### src/rtl/fir_seq_pkg.sv
// Shared defaults, data types and output-FSM encoding for the L=3 parallel FIR block sequencer.
package fir_seq_pkg;

  localparam int DW_DEF = 32;
  localparam int YW_DEF = 64;
  localparam int L_DEF  = 3;

  typedef logic signed [DW_DEF-1:0]       sample_t;
  typedef logic signed [YW_DEF-1:0]       ysample_t;
  typedef logic [L_DEF*DW_DEF-1:0]        block_x_t;
  typedef logic [L_DEF*YW_DEF-1:0]        block_y_t;

  typedef enum logic [0:0] {
    ST_IDLE = 1'b0,
    ST_EMIT = 1'b1
  } out_state_e;

endpackage

### src/rtl/fir_seq_obuf.sv
// Synchronous block FIFO for datapath results; exposes the head block, the block behind it and the fill count.
module fir_seq_obuf
  import fir_seq_pkg::*;
#(
  parameter int W     = L_DEF * YW_DEF,
  parameter int DEPTH = 4
) (
  input  logic                         clk,
  input  logic                         rst_n,
  input  logic                         wr_en,
  input  logic [W-1:0]                 wr_data,
  input  logic                         rd_en,
  output logic [W-1:0]                 rd_data,
  output logic [W-1:0]                 rd_data_next,
  output logic [$clog2(DEPTH+1)-1:0]   count
);

  localparam int AW = (DEPTH > 1) ? $clog2(DEPTH) : 1;
  localparam int CW = $clog2(DEPTH + 1);

  logic [W-1:0]  mem_r [DEPTH];
  logic [AW-1:0] wr_ptr_r;
  logic [AW-1:0] rd_ptr_r;
  logic [CW-1:0] count_r;
  logic          wr_ok_s;
  logic          rd_ok_s;

  // A write into a full FIFO is only legal when the head leaves in the same cycle.
  assign wr_ok_s = wr_en && ((count_r != CW'(DEPTH)) || rd_en);
  assign rd_ok_s = rd_en && (count_r != {CW{1'b0}});

  // Block storage; contents are don't-care until the pointers cover them.
  always_ff @(posedge clk) begin
    if (wr_ok_s) begin
      mem_r[wr_ptr_r] <= wr_data;
    end
  end

  // Pointer and occupancy bookkeeping.
  always_ff @(posedge clk) begin
    if (!rst_n) begin
      wr_ptr_r <= {AW{1'b0}};
      rd_ptr_r <= {AW{1'b0}};
      count_r  <= {CW{1'b0}};
    end else begin
      if (wr_ok_s) begin
        wr_ptr_r <= wr_ptr_r + AW'(1);
      end
      if (rd_ok_s) begin
        rd_ptr_r <= rd_ptr_r + AW'(1);
      end
      count_r <= count_r + CW'(wr_ok_s) - CW'(rd_ok_s);
    end
  end

  assign rd_data      = mem_r[rd_ptr_r];
  assign rd_data_next = mem_r[rd_ptr_r + AW'(1)];
  assign count        = count_r;

endmodule

### src/rtl/fir_block_sequencer.sv
// Packs a serial sample stream into L-sample blocks for the parallel FIR and re-serialises its block results.
// Optional zero-pad flush of a partial block is enabled by defining FIR_SEQ_FLUSH_EN.
module fir_block_sequencer
  import fir_seq_pkg::*;
#(
  parameter int DW         = DW_DEF,
  parameter int YW         = YW_DEF,
  parameter int L          = L_DEF,
  parameter int FILT_LAT   = 1,
  parameter int OBUF_DEPTH = 4
) (
  input  logic              clk,
  input  logic              rst_n,
`ifdef FIR_SEQ_FLUSH_EN
  input  logic              flush,
`endif
  input  logic              s_valid,
  output logic              s_ready,
  input  logic [DW-1:0]     s_data,
  output logic              fx_adv,
  output logic [L*DW-1:0]   fx_x,
  input  logic [L*YW-1:0]   fy_y,
  output logic              m_valid,
  input  logic              m_ready,
  output logic [YW-1:0]     m_data,
  output logic              busy
);

  localparam int PW = (L > 1) ? $clog2(L) : 1;
  localparam int CW = $clog2(OBUF_DEPTH + 1);
  localparam int FW = $clog2(FILT_LAT + 2);
  localparam int SW = ((CW > FW) ? CW : FW) + 1;
  localparam logic [PW-1:0] LAST = PW'(L - 1);

  logic [PW-1:0]       phase_r;
  logic [PW-1:0]       phase_nxt_s;
  logic [DW-1:0]       slot_r [L];
  logic                s_ready_r;
  logic                fx_adv_r;
  logic [L*DW-1:0]     fx_x_r;
  logic [L*DW-1:0]     blk_s;
  logic [FILT_LAT-1:0] adv_pipe_r;
  logic [FW-1:0]       inflight_r;
  logic [FW-1:0]       inflight_nxt_s;
  logic [CW-1:0]       obuf_count_s;
  logic [CW-1:0]       count_nxt_s;
  logic [L*YW-1:0]     head_s;
  logic [L*YW-1:0]     head_next_s;
  logic [L*YW-1:0]     src_blk_s;
  logic [PW-1:0]       slice_r;
  logic [PW-1:0]       nslice_s;
  logic [YW-1:0]       m_data_r;
  logic                m_valid_r;
  logic                busy_r;
  out_state_e          state_r;
  logic                accept_s;
  logic                issue_s;
  logic                flush_req_s;
  logic                flush_issue_s;
  logic                credit_s;
  logic                credit_nxt_s;
  logic                wr_en_s;
  logic                hs_s;
  logic                pop_s;

`ifdef FIR_SEQ_FLUSH_EN
  assign flush_req_s = flush && (phase_r != {PW{1'b0}});
`else
  assign flush_req_s = 1'b0;
`endif

  // A block may only be issued if its result is guaranteed a slot in the output buffer.
  assign credit_s      = (SW'(obuf_count_s) + SW'(inflight_r)) < SW'(OBUF_DEPTH);
  assign s_ready       = s_ready_r && !flush_req_s;
  assign accept_s      = s_valid && s_ready;
  assign flush_issue_s = flush_req_s && credit_s;
  assign issue_s       = (accept_s && (phase_r == LAST)) || flush_issue_s;
  assign wr_en_s       = adv_pipe_r[FILT_LAT-1];
  assign hs_s          = m_valid_r && m_ready;
  assign pop_s         = hs_s && (slice_r == LAST);

  // Block assembly and next-state lookahead feeding the registered ready/busy flags.
  always_comb begin
    blk_s = {(L*DW){1'b0}};
    for (int k = 0; k < L; k++) begin
      if (accept_s && (phase_r == PW'(k))) begin
        blk_s[k*DW +: DW] = s_data;
      end else if (PW'(k) < phase_r) begin
        blk_s[k*DW +: DW] = slot_r[k];
      end else begin
        blk_s[k*DW +: DW] = {DW{1'b0}};
      end
    end
    if (flush_issue_s) begin
      phase_nxt_s = {PW{1'b0}};
    end else if (accept_s) begin
      phase_nxt_s = (phase_r == LAST) ? {PW{1'b0}} : phase_r + PW'(1);
    end else begin
      phase_nxt_s = phase_r;
    end
    inflight_nxt_s = inflight_r + FW'(issue_s) - FW'(wr_en_s);
    count_nxt_s    = obuf_count_s + CW'(wr_en_s) - CW'(pop_s);
    credit_nxt_s   = (SW'(count_nxt_s) + SW'(inflight_nxt_s)) < SW'(OBUF_DEPTH);
  end

  // Input side: gather slots, issue blocks, track in-flight results.
  always_ff @(posedge clk) begin
    if (!rst_n) begin
      phase_r    <= {PW{1'b0}};
      s_ready_r  <= 1'b0;
      fx_adv_r   <= 1'b0;
      fx_x_r     <= {(L*DW){1'b0}};
      adv_pipe_r <= {FILT_LAT{1'b0}};
      inflight_r <= {FW{1'b0}};
      busy_r     <= 1'b0;
      for (int k = 0; k < L; k++) begin
        slot_r[k] <= {DW{1'b0}};
      end
    end else begin
      phase_r <= phase_nxt_s;
      if (accept_s) begin
        slot_r[phase_r] <= s_data;
      end
      s_ready_r  <= !((phase_nxt_s == LAST) && !credit_nxt_s);
      fx_adv_r   <= issue_s;
      if (issue_s) begin
        fx_x_r <= blk_s;
      end
      adv_pipe_r[0] <= fx_adv_r;
      for (int i = 1; i < FILT_LAT; i++) begin
        adv_pipe_r[i] <= adv_pipe_r[i-1];
      end
      inflight_r <= inflight_nxt_s;
      busy_r     <= (phase_nxt_s != {PW{1'b0}}) || (inflight_nxt_s != {FW{1'b0}}) ||
                    (count_nxt_s != {CW{1'b0}});
    end
  end

  fir_seq_obuf #(
    .W     (L * YW),
    .DEPTH (OBUF_DEPTH)
  ) u_obuf (
    .clk          (clk),
    .rst_n        (rst_n),
    .wr_en        (wr_en_s),
    .wr_data      (fy_y),
    .rd_en        (pop_s),
    .rd_data      (head_s),
    .rd_data_next (head_next_s),
    .count        (obuf_count_s)
  );

  // Pick the block and slice that m_data presents next; a block landing in an empty buffer bypasses it.
  always_comb begin
    src_blk_s = head_s;
    nslice_s  = slice_r;
    if (state_r == ST_IDLE) begin
      src_blk_s = fy_y;
      nslice_s  = {PW{1'b0}};
    end else if (hs_s && (slice_r != LAST)) begin
      src_blk_s = head_s;
      nslice_s  = slice_r + PW'(1);
    end else if (pop_s && (obuf_count_s > CW'(1))) begin
      src_blk_s = head_next_s;
      nslice_s  = {PW{1'b0}};
    end else begin
      src_blk_s = fy_y;
      nslice_s  = {PW{1'b0}};
    end
  end

  // Output FSM: holds m_valid/m_data steady until each slice is taken.
  always_ff @(posedge clk) begin
    if (!rst_n) begin
      state_r   <= ST_IDLE;
      m_valid_r <= 1'b0;
      m_data_r  <= {YW{1'b0}};
      slice_r   <= {PW{1'b0}};
    end else begin
      case (state_r)
        ST_IDLE: begin
          if (wr_en_s) begin
            state_r   <= ST_EMIT;
            m_valid_r <= 1'b1;
            m_data_r  <= src_blk_s[YW*int'(nslice_s) +: YW];
            slice_r   <= nslice_s;
          end else begin
            m_valid_r <= 1'b0;
          end
        end
        ST_EMIT: begin
          if (hs_s) begin
            if (pop_s && (obuf_count_s <= CW'(1)) && !wr_en_s) begin
              state_r   <= ST_IDLE;
              m_valid_r <= 1'b0;
              slice_r   <= {PW{1'b0}};
            end else begin
              m_data_r <= src_blk_s[YW*int'(nslice_s) +: YW];
              slice_r  <= nslice_s;
            end
          end
        end
        default: begin
          state_r   <= ST_IDLE;
          m_valid_r <= 1'b0;
          slice_r   <= {PW{1'b0}};
        end
      endcase
    end
  end

  assign fx_adv  = fx_adv_r;
  assign fx_x    = fx_x_r;
  assign m_valid = m_valid_r;
  assign m_data  = m_data_r;
  assign busy    = busy_r;

endmodule

### config.mk
export PLATFORM = ihp-sg13g2
export DESIGN_NAME = fir_block_sequencer
export DESIGN_NICKNAME = d
export VERILOG_FILES = /design/src/rtl/fir_seq_pkg.sv /design/src/rtl/fir_seq_obuf.sv /design/src/rtl/fir_block_sequencer.sv
export SDC_FILE = /design/constraint.sdc
export NUM_CORES = 1
export LEC_CHECK = 0
export BUFFER_PORTS_ARGS = -buffer_cell sg13g2_buf_2
export CAP_MARGIN = 20
export CORE_AREA = 25 25 429 432
export CTS_BUF_LIST = sg13g2_buf_16
export DETAILED_ROUTE_END_ITERATION = 8
export DIE_AREA = 0 0 454 457
export GPL_TIMING_DRIVEN = 0
export PLACE_DENSITY = 0.75
export SLEW_MARGIN = 40
export SYNTH_ARGS = -nofsm -noshare
export SYNTH_HDL_FRONTEND = slang
export SYNTH_SLANG_ARGS = --single-unit
### constraint.sdc
create_clock -name clk -period 2.89 [get_ports clk]
set_clock_uncertainty 0.2 [all_clocks]
set_input_delay 0.289 -clock clk [delete_from_list [all_inputs] [get_ports clk]]
set_output_delay 0.289 -clock clk [all_outputs]
set_load 0.005 [all_outputs]
### ihp-sg13g2_excerpts/config.mk
# From ihp-sg13g2/config.mk (excerpt)
# The design's config.mk overrides what is set with ?=.
export DONT_USE_CELLS += \
sg13g2_lgcp_1 \
sg13g2_sighold \
sg13g2_slgcp_1 \
sg13g2_dfrbp_2
export IO_PLACER_V ?= Metal2
export IO_PLACER_H ?= Metal3
export MIN_ROUTING_LAYER    ?= Metal2
export MAX_ROUTING_LAYER    ?= Metal5
### ihp-sg13g2_excerpts/tech.lef
# From ihp-sg13g2/lef/sg13g2_tech.lef (excerpt)
LAYER Metal2
  TYPE ROUTING ;
  DIRECTION VERTICAL ;
  PITCH 0.48 ;
  WIDTH 0.20 ;
END Metal2
LAYER Metal3
  TYPE ROUTING ;
  DIRECTION HORIZONTAL ;
  PITCH 0.42 ;
  WIDTH 0.20 ;
END Metal3
LAYER Metal4
  TYPE ROUTING ;
  DIRECTION VERTICAL ;
  PITCH 0.48 ;
  WIDTH 0.20 ;
END Metal4
LAYER Metal5
  TYPE ROUTING ;
  DIRECTION HORIZONTAL ;
  PITCH 0.42 ;
  WIDTH 0.20 ;
END Metal5
# From ihp-sg13g2/lef/sg13g2_stdcell.lef (excerpt)
SITE CoreSite
  CLASS CORE ;
  SIZE 0.48 BY 3.78 ;
END CoreSite
### ihp-sg13g2_excerpts/setRC.tcl
# From ihp-sg13g2/setRC.tcl (excerpt)
# kohm/um and pF/um, for estimates until the routed wires are extracted.
set_layer_rc -layer Metal2 -resistance 2.53519E-03 -capacitance 1.69121E-04
set_layer_rc -layer Metal3 -resistance 1.54329E-03 -capacitance 1.82832E-04
set_layer_rc -layer Metal4 -resistance 6.31424E-04 -capacitance 1.66454E-04
set_layer_rc -layer Metal5 -resistance 6.84051E-04 -capacitance 8.57431E-05
set_wire_rc -signal -resistance 2.07259E-03 -capacitance 1.73072E-04
set_wire_rc -clock -resistance 2.48603E-03 -capacitance 1.44812E-04
### ihp-sg13g2_excerpts/cells.lib
/* Excerpt of the cell library that the flow read, with its values unchanged. Cells: for some kinds
   of gate, the type with the most instances after synthesis (run 1). Some cells of the worst setup
   path after synthesis (run 1) are included. Delay tables are given for some arcs of that path, cut
   to the rows and columns near its slews and loads. Where several tables fit an arc's edges, the
   slowest sets its delay; tables that set no delay on this path are left out. Everything else is
   left out. */
/* ihp-sg13g2/lib/sg13g2_stdcell_typ_1p20V_25C.lib */
library (sg13g2_stdcell_typ_1p20V_25C) {
  delay_model : table_lookup;
  capacitive_load_unit (1,pf);
  leakage_power_unit : "1pW";
  time_unit : "1ns";
  voltage_unit : "1V";
  nom_temperature : 25;
  nom_voltage : 1.2;
  operating_conditions (sg13g2_stdcell_typ_1p20V_25C) {
    process : 1;
    temperature : 25;
    voltage : 1.2;
  }
  lu_table_template (TIMING_DELAY_7x7ds1) {
    variable_1 : input_net_transition;
    variable_2 : total_output_net_capacitance;
  }
  cell (sg13g2_a21oi_1) {
    area : 9.072;
    cell_leakage_power : 114.477;
    pin (Y) {
      direction : "output";
      function : "!((A1*A2)+B1)";
    }
    pin (A1) {
      direction : "input";
      capacitance : 0.00301392;
    }
    pin (A2) {
      direction : "input";
      capacitance : 0.00304949;
    }
    pin (B1) {
      direction : "input";
      capacitance : 0.00287829;
    }
  }
  cell (sg13g2_a221oi_1) {
    area : 14.5152;
    pin (Y) {
      direction : "output";
      function : "!((A1*A2)+(B1*B2)+C1)";
      timing () {
        related_pin : "A2";
        timing_sense : negative_unate;
        timing_type : combinational;
        when : "(A1 * B1 * !B2 * !C1)";
        cell_rise (TIMING_DELAY_7x7ds1) {
          index_1 ("0.0186, 0.0966, 0.174");
          index_2 ("0.001, 0.0234, 0.039");
          values ( \
            "0.118621, 0.318279, 0.455509", \
            "0.148888, 0.349803, 0.48724", \
            "0.16945, 0.373222, 0.510878" \
          );
        }
      }
    }
    pin (A1) {
      direction : "input";
      capacitance : 0.00296655;
    }
    pin (A2) {
      direction : "input";
      capacitance : 0.00300247;
    }
    pin (B1) {
      direction : "input";
      capacitance : 0.00292453;
    }
    pin (B2) {
      direction : "input";
      capacitance : 0.00302059;
    }
    pin (C1) {
      direction : "input";
      capacitance : 0.0028559;
    }
  }
  cell (sg13g2_buf_1) {
    area : 7.2576;
    pin (X) {
      direction : "output";
      function : "A";
      timing () {
        related_pin : "A";
        timing_sense : positive_unate;
        timing_type : combinational;
        cell_rise (TIMING_DELAY_7x7ds1) {
          index_1 ("0.0186, 0.0966");
          index_2 ("0.001, 0.0234");
          values ( \
            "0.0497009, 0.115315", \
            "0.0829743, 0.149228" \
          );
        }
      }
    }
    pin (A) {
      direction : "input";
      capacitance : 0.00226339;
    }
  }
  cell (sg13g2_buf_8) {
    area : 23.5872;
    pin (X) {
      direction : "output";
      function : "A";
      timing () {
        related_pin : "A";
        timing_sense : positive_unate;
        timing_type : combinational;
        cell_rise (TIMING_DELAY_7x7ds1) {
          index_1 ("0.0186, 0.0966");
          index_2 ("0.001, 0.1872, 0.312");
          values ( \
            "0.0558704, 0.128711, 0.172578", \
            "0.0936785, 0.167695, 0.211413" \
          );
        }
      }
    }
    pin (A) {
      direction : "input";
      capacitance : 0.00856578;
    }
  }
  cell (sg13g2_dfrbpq_1) {
    area : 48.9888;
    cell_leakage_power : 510.516;
    pin (Q) {
      direction : "output";
      function : "IQ";
      timing () {
        related_pin : "CLK";
        timing_sense : non_unate;
        timing_type : rising_edge;
        cell_rise (TIMING_DELAY_7x7ds1) {
          index_1 ("0.0186, 0.0966");
          index_2 ("0.001, 0.0234");
          values ( \
            "0.156312, 0.221556", \
            "0.193883, 0.259702" \
          );
        }
      }
    }
    pin (CLK) {
      direction : "input";
      capacitance : 0.00276968;
    }
    pin (D) {
      direction : "input";
      capacitance : 0.00141962;
    }
    pin (RESET_B) {
      direction : "input";
      capacitance : 0.00508666;
    }
    ff (IQ,IQN) {
      clear : "RESET_B'";
      clocked_on : "CLK";
      next_state : "D";
    }
  }
  cell (sg13g2_mux2_1) {
    area : 18.144;
    cell_leakage_power : 246.339;
    pin (X) {
      direction : "output";
      function : "(!S*A0)+(S*A1)";
    }
    pin (A0) {
      direction : "input";
      capacitance : 0.00278055;
    }
    pin (A1) {
      direction : "input";
      capacitance : 0.00288461;
    }
    pin (S) {
      direction : "input";
      capacitance : 0.00505031;
    }
  }
  cell (sg13g2_mux4_1) {
    area : 38.1024;
    pin (X) {
      direction : "output";
      function : "(A0*(!S0*!S1))+(A1*(S0*!S1))+(A2*(!S0*S1))+(A3*(S0*S1))";
      timing () {
        related_pin : "S0";
        timing_sense : negative_unate;
        timing_type : combinational;
        when : "(A2 * !A3 * S1)";
        cell_fall (TIMING_DELAY_7x7ds1) {
          index_1 ("0.0966, 0.174");
          index_2 ("0.001, 0.0234, 0.039");
          values ( \
            "0.234428, 0.315231, 0.355565", \
            "0.259685, 0.3404, 0.380296" \
          );
        }
      }
    }
    pin (A0) {
      direction : "input";
      capacitance : 0.0027824;
    }
    pin (A1) {
      direction : "input";
      capacitance : 0.00275974;
    }
    pin (A2) {
      direction : "input";
      capacitance : 0.00278105;
    }
    pin (A3) {
      direction : "input";
      capacitance : 0.00284281;
    }
    pin (S0) {
      direction : "input";
      capacitance : 0.00824878;
    }
    pin (S1) {
      direction : "input";
      capacitance : 0.00501805;
    }
  }
  cell (sg13g2_o21ai_1) {
    area : 9.072;
    pin (Y) {
      direction : "output";
      function : "!((A1+A2)*B1)";
      timing () {
        related_pin : "A1";
        timing_sense : negative_unate;
        timing_type : combinational;
        cell_fall (TIMING_DELAY_7x7ds1) {
          index_1 ("0.0186, 0.0966, 0.174");
          index_2 ("0.001, 0.0234");
          values ( \
            "0.0463427, 0.141384", \
            "0.0732122, 0.176555", \
            "0.089886, 0.206298" \
          );
        }
      }
    }
    pin (A1) {
      direction : "input";
      capacitance : 0.00337155;
    }
    pin (A2) {
      direction : "input";
      capacitance : 0.0033406;
    }
    pin (B1) {
      direction : "input";
      capacitance : 0.00320963;
    }
  }
}
Use of the excerpt's cells after synthesis (run 1)
{ "synth_cell_usage": {"columns": ["cell_type", "n", "area_um2"], "rows": [
  ["dfrbpq_1", 1013, 49625.7],
  ["mux2_1", 790, 14333.8],
  ["mux4_1", 256, 9754.2],
  ["a21oi_1", 246, 2231.7],
  ["o21ai_1", 184, 1669.2],
  ["buf_1", 161, 1168.5],
  ["buf_8", 70, 1651.1],
  ["a221oi_1", 50, 725.8],
  ["types not in the excerpt (28)", 873, 8041.9],
  ["total", 3643, 89201.8]
]} }

Worst setup path after synthesis (run 1), arc by arc
OpenSTA, ideal clock, no wires.
{ "synth_launch": {"kind": "flip-flop to flip-flop", "launch_clk_at_ns": 0.0000} }
{ "synth_arcs": {"columns": ["cell_type", "arc", "edge_in_out", "input_transition_ns", "fanout", "load_pF", "arc_delay_ns"], "rows": [
  ["dfrbpq_1", "CLK to Q", "rise to rise", 0.0000, 1, 0.0023, 0.1511],
  ["buf_1", "A to X", "rise to rise", 0.0221, 2, 0.0114, 0.0816],
  ["buf_8", "A to X", "rise to rise", 0.0560, 10, 0.0708, 0.1016],
  ["buf_4", "A to X", "rise to rise", 0.0494, 10, 0.0911, 0.1614],
  ["buf_2", "A to X", "rise to rise", 0.1048, 10, 0.0800, 0.2140],
  ["mux4_1", "S0 to X", "rise to fall", 0.1714, 1, 0.0030, 0.2659],
  ["a221oi_1", "A2 to Y", "fall to rise", 0.0401, 1, 0.0035, 0.1490],
  ["o21ai_1", "A1 to Y", "rise to fall", 0.1162, 1, 0.0014, 0.0795]
]} }
{ "synth_capture": {"t_arrival_ns": 1.2040, "required_ns": 2.5651, "path_slack_ns": 1.3611} }

==> run_results.csv, run 1 <==
group,metric,value,unit
floorplanning,initial_core_util,54.7,%
floorplanning,fp.coreArea,0.163,sq mm
flow_run,drv_cap,0,
floorplanning,rows,107,
detailed_routing,drc,0,
detailed_routing,vias_per_cell,6.29,
clocking,clockBufferDepth,4,
sta,tns,0,ps
floorplanning,fp.dieW,454,um
global_route,grt_pass1_wl,315000,um
setup_path,crit_chain,"buf_1, buf_2, buf_1, buf_4, buf_1, buf_2, buf_1, mux4_1, a221oi_1, o21ai_1",
floorplanning,dieArea,0.207,sq mm
clocking,clk_latency,410,ps
logic_synthesis,yosys.area_share.simple,5.70,%
cells_and_area,final_layout_size_suffix_gt1_share,13.5,%
detailed_routing,wirelength,222000,um
logic_synthesis,synth_cells,3643,
detailed_routing,drt-initial-drc-count,2517,
setup_path,critical_path.endpoint_type,"register",
detailed_routing,route.metal3.wl,99400,um
clocking,htreeDepth,5,
detailed_routing,vias,35524,
global_route,gr-total-overflow,0,
clocking,root_buffer,"buf_16",
run_status,violations,"fanout limit",
logic_synthesis,synthFlopType,"dfrbpq_1",
clocking,cts_sinks,1013,
global_route,grt_max_degree,17,
global_route,grt_pass1_vias,36886,
detailed_routing,drt-metal2-wl,112000,um
cells_and_area,antenna_cells,0,
sta,hold_viol_final,0,
setup_path,cp.arrival,2850,ps
sta,fmax,0.360,GHz
floorplanning,well_tap_count,0,
global_route,grt_antenna_before_repair,2,
detailed_routing,highest_layer,"Metal5",
detailed_routing,drtPass1Iterations,5,
setup_path,cp_max_fo,8,
sta,maxSlewViolCount,0,
logic_synthesis,ys_seq_area_share,55.6,%
sta,setup_violations,0,
logic_synthesis,syn_area_per_cell,24.5,sq um
global_route,track_usage,13.5,%
placement,hpwl,172000,um
placement,dpl-instance-area,0.101,sq mm
cells_and_area,fin_area,0.113,sq mm
setup_path,critPathKind,"reg2reg",
logic_synthesis,synth_comb_area_leader,"multiplexers",
setup_path,cpMostUsedCell,"buf_1",
placement,gp_congestion,0.537,
run_status,status,"finished with violations",
placement,io_buffers,326,
sta,min_period,2780,ps
logic_synthesis,syn_area,0.0892,sq mm
clocking,clk_pin_slew,20,ps
pwr,p_per_area,298,mW/mm^2
pwr,irDropWorstVdd,10.8,mV
sta,max_slew_margin,75.0,%
setup_path,cp-start-kind,"register",
cells_and_area,final_net_count,5880,
sta,min_period_over_period,96.1,%
detailed_routing,wl_metal4,9520,um
hold_path,worst_hold_path_type,"reg2reg",
sta,rsz0062_at_grt,"no",
sta,tightest_slew,627,ps
detailed_routing,antenna_left,0,
clocking,cts_buffers,176,
clocking,cts_setup_buffers,0,
cells_and_area,fin_cells,5652,
setup_path,crit_required,2960,ps
floorplanning,io_pins,392,
cells_and_area,area_growth,26.9,%
logic_synthesis,ys_ff_latch,1013,
logic_synthesis,synth_compound_area_share,5.94,%
placement,placedCellCount,5247,
clocking,cts_tree,"done",
setup_path,crit_slowest_cell,"buf_1",
logic_synthesis,synth_cell_types,36,
logic_synthesis,synthMuxAreaShare,27.0,%
logic_synthesis,synthXorXnorAreaFrac,0.163,%
detailed_routing,post_drt_wl_per_cell,39.2,um
cells_and_area,fillers,6915,
floorplanning,die_h,457,um
sta,drv_fanout,1,
cells_and_area,final_core_util,69.4,%
logic_synthesis,ys_warn_count,1,
setup_path,cpPeakStageDelay,340,ps
pwr,leakage,3980,nW
-- cells in the final DEF, fill, tap and decap left out, types with 20 or more instances in the layout --
cell type,Yosys,final
tiehi,1,1013
nor2_1,103,103
a221oi_1,50,50
mux4_1,256,256
nor3_1,40,40
buf_8,70,70
inv_1,23,23
a22oi_1,36,36
a21o_1,20,20
a21oi_1,246,246
buf_2,95,434
nand2_1,238,238
dfrbpq_1,1013,1013
nand3_1,40,40
mux2_1,790,790
buf_16,6,183
o21ai_1,184,184
dlygate4sd3_1,0,226
buf_4,60,60
nand2b_1,150,150
buf_1,161,415
-- area by class of cell --
| cell class | instances | area (sq um) | area share, % |
|---|---|---|---|
| Clock buffer | 177 | 8030 | 7.09 |
| Inverter | 23 | 125 | 0.111 |
| Sequential cell | 1013 | 49600 | 43.8 |
| Clock inverter | 1 | 10.9 | 0.00962 |
| Timing Repair Buffer | 819 | 8610 | 7.61 |
| Buffer | 392 | 4820 | 4.26 |
| Tie cell | 1013 | 7350 | 6.49 |
| Multi-Input combinational cell | 2214 | 34600 | 30.6 |
-- cells by family after synthesis --
group	Yosys count
compound gates	538
buf+inv	415
other cells	1
simple gates	620
mux	1046
flops	1013
xor+xnor	10
-- routing by layer --
| layer | vias to the layer above | global-route usage (%) |
|---|---|---|
| Metal5 | - | 0.0712 |
| Metal3 | 1141 | 21.9 |
| Metal1 | 17329 | - |
| Metal4 | 25 | 0.638 |
| Metal2 | 17029 | 32.3 |
-- sequential cells by signal, summed over array words and instances (netlist names), named ones only --
name and cells:
busy 1, phase_r 2, u_obuf.mem_r 768, m_valid 1
u_obuf.count 3, adv_pipe_r 1, fx_adv 1, state_r 1
fx_x 96, u_obuf.wr_ptr_r 2, s_ready_r 1, u_obuf.rd_ptr_r 2
m_data 64, slot_r 64, slice_r 2, inflight_r 2
-- cell usage after synthesis, types with 2 or more instances --
| master | number | area (sq um) |
|---|---|---|
| dfrbpq_1 | 1013 | 49600 |
| mux2_1 | 790 | 14300 |
| mux4_1 | 256 | 9750 |
| a21oi_1 | 246 | 2230 |
| nand2_1 | 238 | 1730 |
| o21ai_1 | 184 | 1670 |
| buf_1 | 161 | 1170 |
| nand2b_1 | 150 | 1360 |
| nor2_1 | 103 | 748 |
| buf_2 | 95 | 862 |
| buf_8 | 70 | 1650 |
| buf_4 | 60 | 871 |
| a221oi_1 | 50 | 726 |
| nand3_1 | 40 | 363 |
| nor3_1 | 40 | 363 |
| a22oi_1 | 36 | 391 |
| inv_1 | 23 | 125 |
| a21o_1 | 20 | 254 |
| nor2b_1 | 17 | 154 |
| and2_1 | 12 | 109 |
| xnor2_1 | 8 | 116 |
| buf_16 | 6 | 272 |
| nor3_2 | 5 | 81.6 |
| nor2_2 | 3 | 32.7 |
| a21oi_2 | 2 | 29.0 |
| nand4_1 | 2 | 21.8 |
| nor4_1 | 2 | 21.8 |
| or2_1 | 2 | 18.1 |
| xor2_1 | 2 | 29.0 |
-- repair_timing --
item                       in CTS  in global routing
setup endpoints to repair      32                 18
hold buffers                  226                  0
hold endpoints to repair      868                  0
resized for setup               7                  6
-- critical path, delay by kind of cell, from the launching register on --
kind            cells  cell delay (ps)
mux                 1              190
flops               1              170
compound gates      2              470
buf+inv             7             1610
-- final timing paths --
check	start	end	slack, ps	cells past startpoint
min	m_data[18]	m_data[18]	90	2
min reg2reg	m_data[18]	m_data[18]	90	2
max	u_obuf.rd_ptr_r[0]	m_data[9]	110	10
max reg2reg	u_obuf.rd_ptr_r[0]	m_data[9]	110	10
-- through the flow --
step / total power, mW / hold WS, ps / setup WS [ps]
2_1_floorplan: 19.9 / 68.0 / 1360
3_3_place_gp: 20.1 / 74.1 / 780
3_5_place_dp: 20.2 / 78.9 / -282
4_1_cts: 33.6 / 87.0 / 33.0
5_1_grt: 34.3 / 101 / 16.3
6_report: 33.7 / 89.0 / 111
-- where the power goes --
group / internal, mW / switching [mW]
logic: 0.466 / 0.553
registers: 19.2 / 0.0647
clock network: 8.92 / 4.48
total: 28.6 / 5.09
Note: power is estimated with default switching activity, not from simulation.
==> run 2, diff against run 1 <==
--- a/config.mk
+++ b/config.mk
@@ -8,11 +8,11 @@
 export BUFFER_PORTS_ARGS = -buffer_cell sg13g2_buf_2
 export CAP_MARGIN = 20
 export CORE_AREA = 25 25 429 432
-export CTS_BUF_LIST = sg13g2_buf_16
 export DETAILED_ROUTE_END_ITERATION = 8
 export DIE_AREA = 0 0 454 457
 export GPL_TIMING_DRIVEN = 0
 export PLACE_DENSITY = 0.75
+export SETUP_SLACK_MARGIN = 0.15
 export SLEW_MARGIN = 40
 export SYNTH_ARGS = -nofsm -noshare
 export SYNTH_HDL_FRONTEND = slang
==> run_results.csv, run 2 (synthesis results as in run 1) <==
group,metric,value,unit
run_status,status,"finished with violations",
run_status,violations,"fanout limit",
sta,tightest_slew,601,ps
placement,hpwl,172000,um
sta,min_period,2640,ps
pwr,irDropWorstVdd,10.8,mV
global_route,grt_pass1_vias,36884,
sta,maxSlewViolCount,0,
setup_path,cpPeakStageDelay,340,ps
sta,drv_fanout,1,
placement,gp_congestion,0.537,
detailed_routing,drt-initial-drc-count,2577,
cells_and_area,area_growth,26.9,%
placement,placedCellCount,5247,
detailed_routing,drc,0,
floorplanning,die_h,457,um
setup_path,crit_family,"buffers and inverters",
detailed_routing,highest_layer,"Metal5",
flow_run,drv_cap,0,
detailed_routing,vias,35519,
floorplanning,well_tap_count,0,
clocking,cts_tree,"done",
cells_and_area,largest_reg_flops,768,
setup_path,crit_buf_inv,7,
setup_path,cp_max_fo,8,
cells_and_area,fin_cells,5652,
sta,hold_viol_final,0,
pwr,p_per_area,298,mW/mm^2
pwr,leakage,3980,nW
detailed_routing,antenna_left,0,
sta,fmax,0.379,GHz
global_route,grt_pass1_wl,315000,um
floorplanning,initial_core_util,54.7,%
setup_path,crit_chain,"buf_1, buf_8, buf_2, buf_4, buf_2, buf_2, buf_1, mux4_1, a221oi_1, o21ai_1",
floorplanning,dieArea,0.207,sq mm
detailed_routing,wl_metal4,10100,um
placement,dpl-instance-area,0.101,sq mm
cells_and_area,antenna_cells,0,
detailed_routing,drtPass1Iterations,5,
setup_path,crit_required,2970,ps
placement,io_buffers,326,
clocking,htreeDepth,5,
setup_path,path_depth,10,
setup_path,critPathKind,"reg2reg",
hold_path,worst_hold_path_type,"reg2reg",
floorplanning,fp.coreArea,0.163,sq mm
cells_and_area,final_cell_mix,"dfrbpq_1, tiehi, mux2_1",
global_route,gr-total-overflow,0,
detailed_routing,vias_per_cell,6.28,
setup_path,critical_path.endpoint_type,"register",
detailed_routing,wirelength,222000,um
clocking,clk_pin_slew,20,ps
clocking,clk_latency,410,ps
global_route,grt_antenna_before_repair,2,
setup_path,cp-start-kind,"register",
setup_path,cpMostUsedCell,"buf_2",
clocking,cts_buffers,176,
sta,rsz0062_at_grt,"no",
cells_and_area,fin_area,0.113,sq mm
floorplanning,fp.dieW,454,um
clocking,cts_setup_buffers,0,
floorplanning,rows,107,
clocking,cts_sinks,1013,
hold_path,worstHoldPathCells,2,
clocking,clockBufferDepth,4,
global_route,grt_max_degree,17,
setup_path,cp.arrival,2720,ps
cells_and_area,final_net_count,5880,
global_route,track_usage,13.5,%
sta,min_period_over_period,91.2,%
cells_and_area,final_core_util,69.4,%
cells_and_area,final_layout_size_suffix_gt1_share,13.6,%
detailed_routing,drt-metal2-wl,112000,um
setup_path,crit_slowest_cell,"buf_1",
cells_and_area,largest_register,"u_obuf.mem_r",
cells_and_area,fillers,6911,
detailed_routing,post_drt_wl_per_cell,39.3,um
clocking,root_buffer,"buf_16",
sta,setup_violations,0,
floorplanning,io_pins,392,
detailed_routing,route.metal3.wl,99700,um
setup_path,r2r_cells,10,
sta,max_slew_margin,76.0,%
==> run 2: where the power goes <==
group / internal (mW) / switching [mW]
clock network: 8.94 / 4.47
logic: 0.466 / 0.551
registers: 19.2 / 0.0648
==> run 2: repair_timing <==
action | 4_1_cts | 5_1_grt
hold buffers | 226 | 0
endpoints found under the setup margin | 44 | 12
hold endpoints to repair | 868 | 0
gates resized for setup | 13 | 4
==> run 2: cell type report <==
class	instances	area, sq um	share of cell area (%)
flip-flops and latches	1013	49600	43.8
repair buffers	819	8620	7.61
inverters	23	125	0.111
tie cells	1013	7350	6.49
plain buffers	392	4820	4.26
clock buffers	178	8050	7.11
multi-input cells	2214	34600	30.6
==> run 2: worst reg2reg max path, delay by kind of cell, from the launching register on <==
kind | cells | stage delay, ps
buffers and inverters | 7 | 1450
flip-flops | 1 | 180
multiplexers | 1 | 330
AO/OA/AOI/OAI | 2 | 340
==> run 2: path summary, 6_finish.rpt <==
check	from	to	slack (ps)
hold reg to reg	m_data[18]	m_data[18]	90
hold / removal	m_data[18]	m_data[18]	90
setup / recovery	u_obuf.rd_ptr_r[1]	m_data[12]	250
setup reg to reg	u_obuf.rd_ptr_r[1]	m_data[12]	250
==> run 2: through the flow <==
| stage | setup TNS (ps) | power, mW | hold slack (ps) | worst slack, ps |
|---|---|---|---|---|
| after floorplan | 0 | 19.9 | 68.0 | 1360 |
| after global placement | 0 | 20.1 | 74.1 | 780 |
| after detailed placement | -4080 | 20.2 | 78.9 | -282 |
| after CTS | 0 | 33.6 | 87.0 | 165 |
| after global routing | 0 | 34.3 | 101 | 154 |
| final | 0 | 33.7 | 87.2 | 253 |
==> run 2: per-layer routing <==
layer | vias up | global-route usage [%]
Metal1 | 17328 | -
Metal2 | 16960 | 32.3
Metal3 | 1205 | 21.9
Metal4 | 26 | 0.658
Metal5 | - | 0.0712
==> run 3, diff against run 2 <==
--- a/config.mk
+++ b/config.mk
@@ -5,13 +5,13 @@
 export SDC_FILE = /design/constraint.sdc
 export NUM_CORES = 1
 export LEC_CHECK = 0
-export BUFFER_PORTS_ARGS = -buffer_cell sg13g2_buf_2
 export CAP_MARGIN = 20
 export CORE_AREA = 25 25 429 432
 export DETAILED_ROUTE_END_ITERATION = 8
 export DIE_AREA = 0 0 454 457
+export DONT_BUFFER_PORTS = 1
 export GPL_TIMING_DRIVEN = 0
-export PLACE_DENSITY = 0.75
+export PLACE_DENSITY = 0.72
 export SETUP_SLACK_MARGIN = 0.15
 export SLEW_MARGIN = 40
 export SYNTH_ARGS = -nofsm -noshare
==> run_results.csv, run 3 (synthesis results as in run 1) <==
group,metric,value,unit
pwr,pwr-share-seq,57.4,%
global_route,track_usage,13.3,%
global_route,grt_pass1_vias,34969,
detailed_routing,drt-metal2-wl,110000,um
floorplanning,fp.dieW,454,um
placement,io_buffers,0,
clocking,cts_sinks,1013,
detailed_routing,vias,33866,
sta,rsz0062_at_grt,"no",
sta,max_slew_margin,76.7,%
floorplanning,io_pins,392,
clocking,cts_buffers,176,
cells_and_area,final_cell_mix,"dfrbpq_1, tiehi, mux2_1",
detailed_routing,wl_metal4,8910,um
setup_path,r2r_end,"m_data[4]",
cells_and_area,largest_register,"u_obuf.mem_r",
detailed_routing,route.metal3.wl,99300,um
pwr,swShare,15.0,%
detailed_routing,antenna_left,0,
global_route,grt_pass1_wl,307000,um
sta,drv_fanout,1,
clocking,cts_tree,"done",
sta,min_period,2680,ps
pwr,p_int,28.6,mW
hold_path,min_from,"slot_r[0][7]",
sta,tightest_slew,585,ps
setup_path,crit_family,"buffers and inverters",
detailed_routing,drtPass1Iterations,5,
pwr,p_total,33.6,mW
floorplanning,dieArea,0.207,sq mm
detailed_routing,post_drt_wl_per_cell,41.0,um
placement,dp_slack,-271,ps
setup_path,crit_buf_inv,7,
clocking,clockBufferDepth,4,
detailed_routing,drt-initial-drc-count,2230,
hold_path,hold_end,"fx_x[7]",
flow_run,drv_cap,0,
detailed_routing,wirelength,218000,um
hold_path,worstHoldPathCells,2,
pwr,p_switching,5.03,mW
cells_and_area,fin_area,0.110,sq mm
setup_path,critPathKind,"reg2reg",
setup_path,crit_slowest_cell,"buf_1",
placement,gp_congestion,0.536,
global_route,gr-total-overflow,0,
detailed_routing,vias_per_cell,6.36,
setup_path,reg2reg_slack,210,ps
floorplanning,die_h,457,um
cells_and_area,final_net_count,5554,
cells_and_area,area_growth,23.6,%
clocking,clk_pin_slew,20,ps
placement,hpwl,170000,um
run_status,status,"finished with violations",
pwr,p_per_area,305,mW/mm^2
setup_path,crit_chain,"buf_8, buf_4, buf_1, buf_4, buf_2, buf_1, buf_2, mux4_1, o21ai_1, o21ai_1",
sta,fmax,0.374,GHz
cells_and_area,multi_input_area,0.0346,sq mm
floorplanning,rows,107,
sta,setup_violations,0,
sta,hold_viol_final,0,
clocking,root_buffer,"buf_16",
cells_and_area,fillers,7008,
run_status,violations,"fanout limit",
cells_and_area,register_area,0.0496,sq mm
detailed_routing,drc,0,
pwr,leakage,4130,nW
sta,maxSlewViolCount,0,
placement,dpl-instance-area,0.0985,sq mm
setup_path,critical_path.endpoint_type,"register",
setup_path,r2r_cells,10,
setup_path,cp-start-kind,"register",
pwr,pwr-share-comb,2.8,%
global_route,grt_antenna_before_repair,3,
hold_path,worst_hold_path_type,"reg2reg",
floorplanning,initial_core_util,54.7,%
setup_path,cp_max_fo,8,
cells_and_area,final_layout_size_suffix_gt1_share,8.30,%
pwr,pwr-share-clk,39.8,%
global_route,grt_max_degree,17,
pwr,irDropWorstVdd,20.2,mV
cells_and_area,final_core_util,67.6,%
sta,min_period_over_period,92.6,%
floorplanning,fp.coreArea,0.163,sq mm
clocking,clk_latency,410,ps
setup_path,crit_required,2960,ps
setup_path,cp.arrival,2750,ps
sta,fin_ws,215,ps
clocking,htreeDepth,5,
floorplanning,well_tap_count,0,
cells_and_area,largest_reg_flops,768,
setup_path,cpPeakStageDelay,360,ps
run 3: cell types whose count changed in the layout (fill, tap and decap cells not counted):
cell / delta
buf_1: -2
antennanp: +1
buf_2: -324
run 3: area by class of cell:
cell class | count | share of cell area [%]
tie cells | 1013 | 6.67
inverters | 23 | 0.114
repair buffers | 493 | 5.14
clock buffers | 178 | 7.30
diodes | 1 | 0.00494
multi-input cells | 2214 | 31.4
flip-flops and latches | 1013 | 45.0
plain buffers | 392 | 4.38
run 3: power by group through the flow:
stage / Clock, mW / Combinational, mW / Sequential, mW
5_1_grt: 13.9 / 1.02 / 19.3
3_5_place_dp: 0 / 0.614 / 19.4
6_report: 13.4 / 0.927 / 19.3
3_3_place_gp: 0 / 0.586 / 19.4
2_1_floorplan: 0 / 0.477 / 19.4
4_1_cts: 13.4 / 0.895 / 19.3
run 3: repair_timing:
| action | CTS | global route |
|---|---|---|
| hold buffers | 226 | 0 |
| pin swaps | 0 | 1 |
| hold endpoints to repair | 868 | 0 |
| gates resized for setup | 14 | 5 |
| endpoints found under the setup margin | 43 | 17 |
| setup buffers | 0 | 0 |
run 3: routing by layer:
metal	vias up	share of wire, %	track usage, %
Metal1	16661	-	-
Metal2	16164	50	31.8
Metal3	1031	46	21.8
Metal4	10	4.1	0.446
Metal5	-	0.094	0.0259
run 3: worst max-delay path by stage:
stage / end / slack (ps) / cells past startpoint
after floorplan: m_data[10] / 1360 / 7
after global placement: m_data[34] / 770 / 8
after detailed placement: m_data[34] / -270 / 11
after CTS: m_data[34] / 140 / 11
after global routing: m_data[34] / 150 / 11
final: m_data[4] / 210 / 10
run 3: worst reg2reg max path: stages (launching register included):
cell	delay, ps
dfrbpq_1	180
buf_8	90
buf_4	120
buf_1	360
buf_4	250
buf_2	270
buf_1	290
buf_2	280
mux4_1	210
o21ai_1	190
o21ai_1	100
run 3: per-stage QoR:
stage | hold slack [ps] | instances | TNS, ps
after floorplan | 68.0 | 4655 | 0
after global placement | 77.6 | 4655 | 0
after detailed placement | 82.4 | 4921 | -3270
after CTS | 3.15 | 5325 | 0
after global routing | 19.2 | 5327 | 0
final | 89.7 | 5327 | 0
